### src/rtl/stage_ic_buffer.sv
// Complete-stage result buffer: in-order FIFO between execute and the CDB.
// Optional same-cycle execute-to-CDB bypass when empty: define IC_BYPASS_EN.
module stage_ic_buffer #(
    parameter int XLEN  = 32,
    parameter int DEPTH = 4,
    parameter int TAG_W = 6,
    parameter int ROB_W = 5
) (
    input  logic                     clock,
    input  logic                     reset,
    input  logic                     squash,
    input  logic                     ex_valid,
    input  logic [XLEN-1:0]          ex_result,
    input  logic [XLEN-1:0]          ex_target,
    input  logic                     ex_take_branch,
    input  logic [TAG_W-1:0]         ex_tag,
    input  logic                     ex_tag_valid,
    input  logic [ROB_W-1:0]         ex_rob_idx,
    input  logic                     ex_halt,
    input  logic                     ex_illegal,
    output logic                     ex_ready,
    input  logic                     cdb_grant,
    output logic                     cdb_valid,
    output logic [XLEN-1:0]          cdb_data,
    output logic [TAG_W-1:0]         cdb_tag,
    output logic                     cdb_tag_valid,
    output logic [ROB_W-1:0]         cdb_rob_idx,
    output logic                     cdb_take_branch,
    output logic [XLEN-1:0]          cdb_target,
    output logic                     cdb_halt,
    output logic                     cdb_illegal,
    output logic [$clog2(DEPTH):0]   count
);

    localparam int PTR_W = $clog2(DEPTH);
    localparam int CNT_W = PTR_W + 1;

    localparam logic [PTR_W-1:0] PTR_ONE  = PTR_W'(1);
    localparam logic [CNT_W-1:0] CNT_ONE  = CNT_W'(1);
    localparam logic [CNT_W-1:0] FULL_CNT = CNT_W'(DEPTH);

    typedef struct packed {
        logic [XLEN-1:0]  result;
        logic [XLEN-1:0]  target;
        logic             take_branch;
        logic [TAG_W-1:0] tag;
        logic             tag_valid;
        logic [ROB_W-1:0] rob_idx;
        logic             halt;
        logic             illegal;
    } entry_t;

    entry_t           mem [DEPTH];
    entry_t           ex_entry;
    entry_t           cdb_entry;
    logic [PTR_W-1:0] head;
    logic [PTR_W-1:0] tail;
    logic             occupied;
    logic             push;
    logic             pop;

    always_comb begin
        ex_entry.result      = ex_result;
        ex_entry.target      = ex_target;
        ex_entry.take_branch = ex_take_branch;
        ex_entry.tag         = ex_tag;
        ex_entry.tag_valid   = ex_tag_valid;
        ex_entry.rob_idx     = ex_rob_idx;
        ex_entry.halt        = ex_halt;
        ex_entry.illegal     = ex_illegal;
    end

    // Back-pressure comes from the registered count only, never from cdb_grant.
    assign occupied = (count != '0);
    assign ex_ready = (count < FULL_CNT);

`ifdef IC_BYPASS_EN
    logic bypass_hit;

    // An empty buffer forwards execute straight to the CDB; a granted bypass is consumed.
    assign bypass_hit = !occupied && ex_valid && !squash;
    assign cdb_valid  = (occupied || ex_valid) && !squash;
    assign cdb_entry  = occupied ? mem[head] : ex_entry;
    assign push       = ex_valid && ex_ready && !squash && !(bypass_hit && cdb_grant);
`else
    assign cdb_valid  = occupied && !squash;
    assign cdb_entry  = mem[head];
    assign push       = ex_valid && ex_ready && !squash;
`endif

    // Pop only real entries, so a grant to a bypassed result leaves the pointers alone.
    assign pop = occupied && cdb_grant && !squash;

    // NOTE: every output gets a default first so this block can never infer a latch.
    always_comb begin
        cdb_data        = '0;
        cdb_tag         = '0;
        cdb_tag_valid   = 1'b0;
        cdb_rob_idx     = '0;
        cdb_take_branch = 1'b0;
        cdb_target      = '0;
        cdb_halt        = 1'b0;
        cdb_illegal     = 1'b0;
        if (cdb_valid) begin
            cdb_data        = cdb_entry.result;
            cdb_tag         = cdb_entry.tag;
            cdb_tag_valid   = cdb_entry.tag_valid && !cdb_entry.illegal
                              && (cdb_entry.tag != '0);
            cdb_rob_idx     = cdb_entry.rob_idx;
            cdb_take_branch = cdb_entry.take_branch;
            cdb_target      = cdb_entry.target;
            cdb_halt        = cdb_entry.halt;
            cdb_illegal     = cdb_entry.illegal;
        end
    end

    // NOTE: the storage array is not reset; stale slots are unreachable because
    // count gates cdb_valid and every cdb_* field is masked to 0 when invalid.
    always_ff @(posedge clock) begin
        if (push) begin
            mem[tail] <= ex_entry;
        end
    end

    // NOTE: all state updates use non-blocking assignments so reads within the
    // same edge see the pre-edge values of head, tail and count.
    always_ff @(posedge clock or posedge reset) begin
        if (reset) begin
            head  <= '0;
            tail  <= '0;
            count <= '0;
        end else if (squash) begin
            head  <= '0;
            tail  <= '0;
            count <= '0;
        end else begin
            if (push) begin
                tail <= tail + PTR_ONE;
            end
            if (pop) begin
                head <= head + PTR_ONE;
            end
            case ({push, pop})
                2'b10:   count <= count + CNT_ONE;
                2'b01:   count <= count - CNT_ONE;
                default: count <= count;
            endcase
        end
    end

endmodule

### config.mk
export PLATFORM = ihp-sg13g2
export DESIGN_NAME = stage_ic_buffer
export DESIGN_NICKNAME = d
export VERILOG_FILES = /design/src/rtl/stage_ic_buffer.sv
export SDC_FILE = /design/constraint.sdc
export NUM_CORES = 1
export LEC_CHECK = 0
export ABC_CLOCK_PERIOD_IN_PS = 1000
export BUFFER_PORTS_ARGS = -buffer_cell sg13g2_buf_2
export CAP_MARGIN = 20
export CORE_MARGIN = 17
export CORE_UTILIZATION = 53
export CTS_BUF_LIST = sg13g2_buf_16
export DETAILED_ROUTE_END_ITERATION = 6
export PLACE_DENSITY = 0.79
export SLEW_MARGIN = 0
export SYNTH_ARGS = -nofsm -noshare
export SYNTH_HDL_FRONTEND = slang
export SYNTH_SLANG_ARGS = --single-unit
### constraint.sdc
create_clock -name clock -period 1 [get_ports clock]
set_input_delay 0.05 -clock clock [delete_from_list [all_inputs] [get_ports clock]]
set_output_delay 0.05 -clock clock [all_outputs]
set_load 0.05 [all_outputs]
==> run metrics, run 1 <==
max-slew violations 0; Tightest Pin Transition 0.228 ns; CP top delay family buffers and inverters; mean post-synth cell area 29.8 um^2; fin crit period 1.38 ns; dpl hpwl 34.5 mm; io pins 168; outcome finished, violations left; PD cells 1050 nW/um^2; initial antenna violation count 0; final net count 1733; # Taps 0; share of cells above drive strength 1 29.5%; Fin Clk Skew 0.00760 ns; Clock Sink Count 323; Seq cells post-synth 323; Final Worst Setup Slack -0.384 ns; Critical-path top delay cell dfrbpq_2; post-synthesis sequential area ratio 58.0%; DRC viols 0; Routed WL per cell 32.6 um; Buf/Inv on CP 8; Area growth syn-to-layout 45.4%; P_leak 1180 nW; Layout Cells excl Fill 1655; n_diodes 0; vias per cell 5.65; Max VDD drop 11.2 mV; TritonCTS Buffers 50; Clock Latency Late Sink 0.27 ns; CP Class flip-flop to flip-flop; sequential power share 55.7%; Sw Share 17.8%; Max Buffers Root-to-Sink 3; Logic pwr share 14.4%; YS warnings 1; FMAX 0.722 GHz; gr ovfl total 0; Worst Path Max Fanout 8; CTS tree done; WL final 53.9 mm; max-fanout violation count 0; Buffers on Ports 167; Hold Vio Cnt, Final 0; 1st-pass router iterations 4; max_slew headroom 90.9%; Die W 261 um; Net Sw Power 7.41 mW; RSZ-0062 raised after global routing yes; Initial Utilization 54.1%; crit end category flip-flop; Core Rows 59; violated checks setup timing; Clock transition at path regs 0.03 ns; Die Footprint 68000 um^2; Hold WS 0.133 ns; MaxCap Viol Count 0; crit-path cells buf_8, inv_16, nand2_2, buf_8, buf_8, nor4_2, buf_2, buf_8, buf_16, buf_16, mux2_1; Via Count 9355; Placed Instances 1481; most common cell after layout, fill and taps aside dfrbpq_1; final setup violation count 396; Pint 34.3 mW; Placeable Area 50400 um^2; Post-Syn Instances 914; pin count of the biggest net entering global routing 9; Distinct cells, synth 28; Root Buffer buf_16; vias in the first global route 10600; Worst Setup Start Kind flip-flop; reg-to-reg slack, setup -0.38 ns; synthesized cell area 27300 um^2; first-pass GRT wire length 80.4 mm; Area contributors post-synth dfrbpq_1, mux2_1, mux4_1; htree depth 3; placer congestion estimate 0.517; Synth area leader dfrbpq_1; clock network power share 29.9%; Final period util 138%; Routed Antenna Nets 0; Max stage delay on crit path 0.19 ns; DRT iter0 DRCs 374; die height 261 um; CP Data Arrival Time 1.52 ns; commonest cells after routing, fill and taps aside dfrbpq_1, tiehi, mux2_1; Worst Path Required 1.14 ns; post-synth top area share 58.0%; min-delay worst type input pin to flip-flop; cell mode on critical path buf_8; total track usage 10.1%
## worst min-delay path, delay by kind of cell
kind / cells / cell delay, ns
AOI/OAI and AO/OA: 2 / 0.17
buffers and inverters: 1 / 0.09
and+or+nand+nor: 1 / 0.05
## path summary, 6_finish.rpt
kind,cells past startpoint,endpoint,start
min in group asynchronous,2,count[2],reset
max in group asynchronous,2,head[0],reset
max,11,mem[0][68],count[2]
min reg2reg,1,mem[2][39],mem[2][39]
max reg2reg,11,mem[0][68],count[2]
min,4,count[0],cdb_grant
## final cells by class
class / instances / area, um^2
repair buffers: 437 / 8690
clock buffers: 58 / 2630
flip-flops and latches: 323 / 15800
multi-input cells: 514 / 10100
inverters: 7 / 67.1
fillers: 1513 / 10800
tie cells: 316 / 2290
## cell families (layout without fill, tap and decap cells)
logic type / count (synthesis) / count (layout) / share of synthesized area (%)
AO/OA/AOI/OAI: 12 / 12 / 0.426
XOR/XNOR: 2 / 2 / 0.106
buffers and inverters: 76 / 502 / 5.35
flip-flops: 323 / 323 / 58.0
multiplexers: 398 / 398 / 32.5
other: 1 / 316 / 0.0266
AND/OR/NAND/NOR: 102 / 102 / 3.56
## sequential cells by signal (all words and copies together), names as in the netlist
name,cells
mem,316
head,2
count,3
tail,2
## metrics by stage
step	utilization, %	TNS (ns)	setup slack (ns)	instance area (um^2)	power (mW)
finish	78.7	-111.16	-0.384	39700	41.7
global route	78.7	-141.30	-0.458	39700	42.9
CTS	77.5	-87.97	-0.445	39100	41.4
detailed placement	64.2	-44.96	-0.216	32400	28.2
global placement	64.2	-37.74	-0.187	32400	28.0
floorplan	-	-37.03	-0.167	29700	26.7
## routing by layer
metal   routed length, um  up-vias  global-route usage, %
Metal5                  0        -                      0
Metal4                698        0                 0.0760
Metal3              21700      103                   14.7
Metal2              31500     4389                   26.8
Metal1                  -     4863                      -
## cells in the mapped netlist (all sizes together)
cell,count
buf,69
xnor2,2
nor3,4
inv,7
and2,78
nand2,4
o21ai,3
or4,1
a21o,1
a22oi,2
tiehi,1
mux4,79
nor4,5
nor2b,3
nand2b,1
dfrbpq,323
nor2,5
mux2,319
nand3,1
a21oi,6
## power by group through the flow
stage	registers (mW)	clock network, mW	logic [mW]
6_report	23.2	12.5	6.02
5_1_grt	23.5	13.0	6.41
4_1_cts	23.1	12.4	5.80
3_5_place_dp	23.3	0	4.94
3_3_place_gp	23.1	0	4.83
2_1_floorplan	22.8	0	3.87
## repair_timing
action | in CTS | in global routing
pin swaps | 18 | 16
gates resized for setup | 269 | 67
endpoints found under the hold margin | 313 | 0
setup buffers | 32 | 20
endpoints found under the setup margin | 397 | 400
hold buffers | 79 | 0
Power figures use the tool's default switching activity.
==> run 2, diff against run 1 <==
--- a/config.mk
+++ b/config.mk
@@ -5,14 +5,15 @@
 export SDC_FILE = /design/constraint.sdc
 export NUM_CORES = 1
 export LEC_CHECK = 0
-export ABC_CLOCK_PERIOD_IN_PS = 1000
+export ABC_CLOCK_PERIOD_IN_PS = 1600
 export BUFFER_PORTS_ARGS = -buffer_cell sg13g2_buf_2
 export CAP_MARGIN = 20
 export CORE_MARGIN = 17
-export CORE_UTILIZATION = 53
+export CORE_UTILIZATION = 55
 export CTS_BUF_LIST = sg13g2_buf_16
 export DETAILED_ROUTE_END_ITERATION = 6
-export PLACE_DENSITY = 0.79
+export MAX_ROUTING_LAYER = Metal4
+export PLACE_DENSITY = 0.78
 export SLEW_MARGIN = 0
 export SYNTH_ARGS = -nofsm -noshare
 export SYNTH_HDL_FRONTEND = slang
==> constraint.sdc (replaced) <==
create_clock -name clock -period 1.6 [get_ports clock]
set_input_delay 0.08 -clock clock [delete_from_list [all_inputs] [get_ports clock]]
set_output_delay 0.08 -clock clock [all_outputs]
set_load 0.05 [all_outputs]
==> run 2 against run 1 <==
- the flow now finishes without violations
- utilization is 9.5 points lower
- non-clock buffer count fell by 140
- die area is 3.2% lower
- global-route usage grew 2.5 points
- sequential share of layout area rose by 7.0 points
- worst setup slack improved by 0.49 ns
- clock-buffer cell count stayed put
- final cell count shrank 8.5%
- register-to-register slack better by 0.61 ns
- power down 40%
- first-iteration DRC count shrank 24%
- clock power fell by 38%
==> run metrics, run 2 (synthesized netlist as in run 1, its figures left out) <==
design area 33700 um^2 (was 39700 um^2); worst r2r src count[2] (unchanged); Routed Antenna Nets 0 (unchanged); max_slew headroom 88.3% (was 90.9%); max reg flops 316 (unchanged); most common cell after layout, fill and taps aside dfrbpq_1 (unchanged); die height 257 um (was 261 um); initial antenna violation count 0 (unchanged); Post-DP Area 30600 um^2 (was 32400 um^2); io pins 168 (unchanged); Max VDD drop 19.7 mV (was 11.2 mV); Max Buffers Root-to-Sink 3 (unchanged); sequential power share 57.6% (was 55.7%); PD cells 746 nW/um^2 (was 1050 nW/um^2); Area growth syn-to-layout 23.6% (was 45.4%); Tightest Pin Transition 0.294 ns (was 0.228 ns); Via Count 8428 (was 9355); # Taps 0 (unchanged); clock network power share 30.8% (was 29.9%); placer congestion estimate 0.625 (was 0.517); gr ovfl total 0 (unchanged); CP Data Arrival Time 1.42 ns (was 1.52 ns); filler cell count 1992 (was 1513); dpl hpwl 34.2 mm (was 34.5 mm); commonest cells after routing, fill and taps aside dfrbpq_1, tiehi, mux2_1 (unchanged); biggest regs mem x316, count x3 (unchanged); Initial Utilization 56.0% (was 54.1%); Worst Setup Start Kind flip-flop (unchanged); CP Class flip-flop to output port (was flip-flop to flip-flop); Buffers on Ports 167 (unchanged); Die Footprint 65900 um^2 (was 68000 um^2); Placeable Area 48700 um^2 (was 50400 um^2); Logic pwr share 11.7% (was 14.4%); CTS tree done (unchanged); Worst Hold Launch ex_result[11] (was cdb_grant); Worst Path Required 1.52 ns (was 1.14 ns); Setup WS pre-CTS 0.180 ns (was -0.216 ns); Clock Sink Count 323 (unchanged); Clock transition at path regs 0.02 ns (was 0.03 ns); Hold WS 0.0331 ns (was 0.133 ns); Net Sw Power 4.27 mW (was 7.41 mW); Die W 257 um (was 261 um); n_diodes 0 (unchanged); first-pass GRT wire length 71.0 mm (was 80.4 mm); 1st-pass router iterations 4 (unchanged); TritonCTS Buffers 50 (unchanged); MaxCap Viol Count 0 (unchanged); min-delay worst type input pin to flip-flop (unchanged); vias in the first global route 9853 (was 10600); share of cells above drive strength 1 21.4% (was 29.5%); crit end category output port (was flip-flop); max-fanout violation count 0 (unchanged); DRC viols 0 (unchanged); Final period util 93.4%; Root Buffer buf_16 (unchanged); WL final 45.5 mm (was 53.9 mm); P_leak 1220 nW (was 1180 nW); Core Rows 58 (was 59); total track usage 12.6% (was 10.1%); Pint 20.9 mW (was 34.3 mW); final setup violation count 0 (was 396); Final Worst Setup Slack 0.105 ns (was -0.384 ns); max-slew violations 0 (unchanged); Biggest register mem (unchanged); fin crit period 1.50 ns; setup TNS 0 ns (was -111.16 ns); final net count 1593 (was 1733); Hold Vio Cnt, Final 0 (unchanged); outcome finished, final reports clean (was finished, violations left); Routed WL per cell 30.0 um (was 32.6 um); Worst Path Max Fanout 8 (unchanged); htree depth 3 (unchanged); vias per cell 5.56 (was 5.65); CP startpoint head[0] (was count[2]); pin count of the biggest net entering global routing 9 (unchanged); Clock Latency Late Sink 0.27 ns (about the same); FMAX 0.669 GHz; Fin Clk Skew 0.00656 ns (was 0.00760 ns); Sw Share 17.0% (was 17.8%); DRT iter0 DRCs 285 (was 374)
run 2: changes by cell type in the layout (fill, tap and decap cells not counted), sizes merged:
cell / delta
buf: -82
dlygate4sd3: -58
run 2: final timing paths:
path,slack (ns),to,cells past startpoint
max,0.10,cdb_halt,5
min,0.03,mem[2][58],2
max reg2reg,0.23,mem[2][6],6
min reg2reg,0.31,mem[2][41],1
max in group asynchronous,1.37,count[1],2
min in group asynchronous,0.21,count[2],2
run 2: cell type report:
class / instances / area, um^2 / share of cell area (%)
Clock buffer: 58 / 2630 / 7.81
Multi-Input combinational cell: 514 / 10000 / 29.7
Timing Repair Buffer: 297 / 2900 / 8.59
Tie cell: 316 / 2290 / 6.81
Inverter: 7 / 50.8 / 0.151
Sequential cell: 323 / 15800 / 47.0
run 2: metal layers:
metal	wire, um	track usage (%)
Metal4	167	0
Metal3	21000	15.4
Metal5	0	-
Metal2	24300	21.6
run 2: power by group through the flow:
stage / Combinational [mW] / Sequential (mW) / Clock, mW
4_1_cts: 2.93 / 14.5 / 7.77
3_3_place_gp: 2.81 / 14.5 / 0
2_1_floorplan: 2.39 / 14.2 / 0
6_report: 2.94 / 14.5 / 7.73
5_1_grt: 3.17 / 14.6 / 8.07
3_5_place_dp: 2.86 / 14.6 / 0
run 2: worst max-delay path: stages, from the launching register on:
cell and delay [ns]:
dfrbpq_1 0.22, buf_2 0.20, buf_4 0.22, mux4_1 0.25, and2_1 0.10, buf_2 0.15
run 2: through the flow:
stage               power [mW]  utilization (%)  cells
global route              25.9             69.2   1515
CTS                       25.2             68.9   1510
finish                    25.1             69.2   1515
floorplan                 16.6                -   1229
detailed placement        17.4             62.8   1435
global placement          17.3             62.8   1435
run 2: timing repair:
item,in CTS,in global routing
resized for setup,14,11
setup endpoints to repair,72,47
setup buffers,1,0
hold endpoints to repair,26,6
hold buffers,16,5
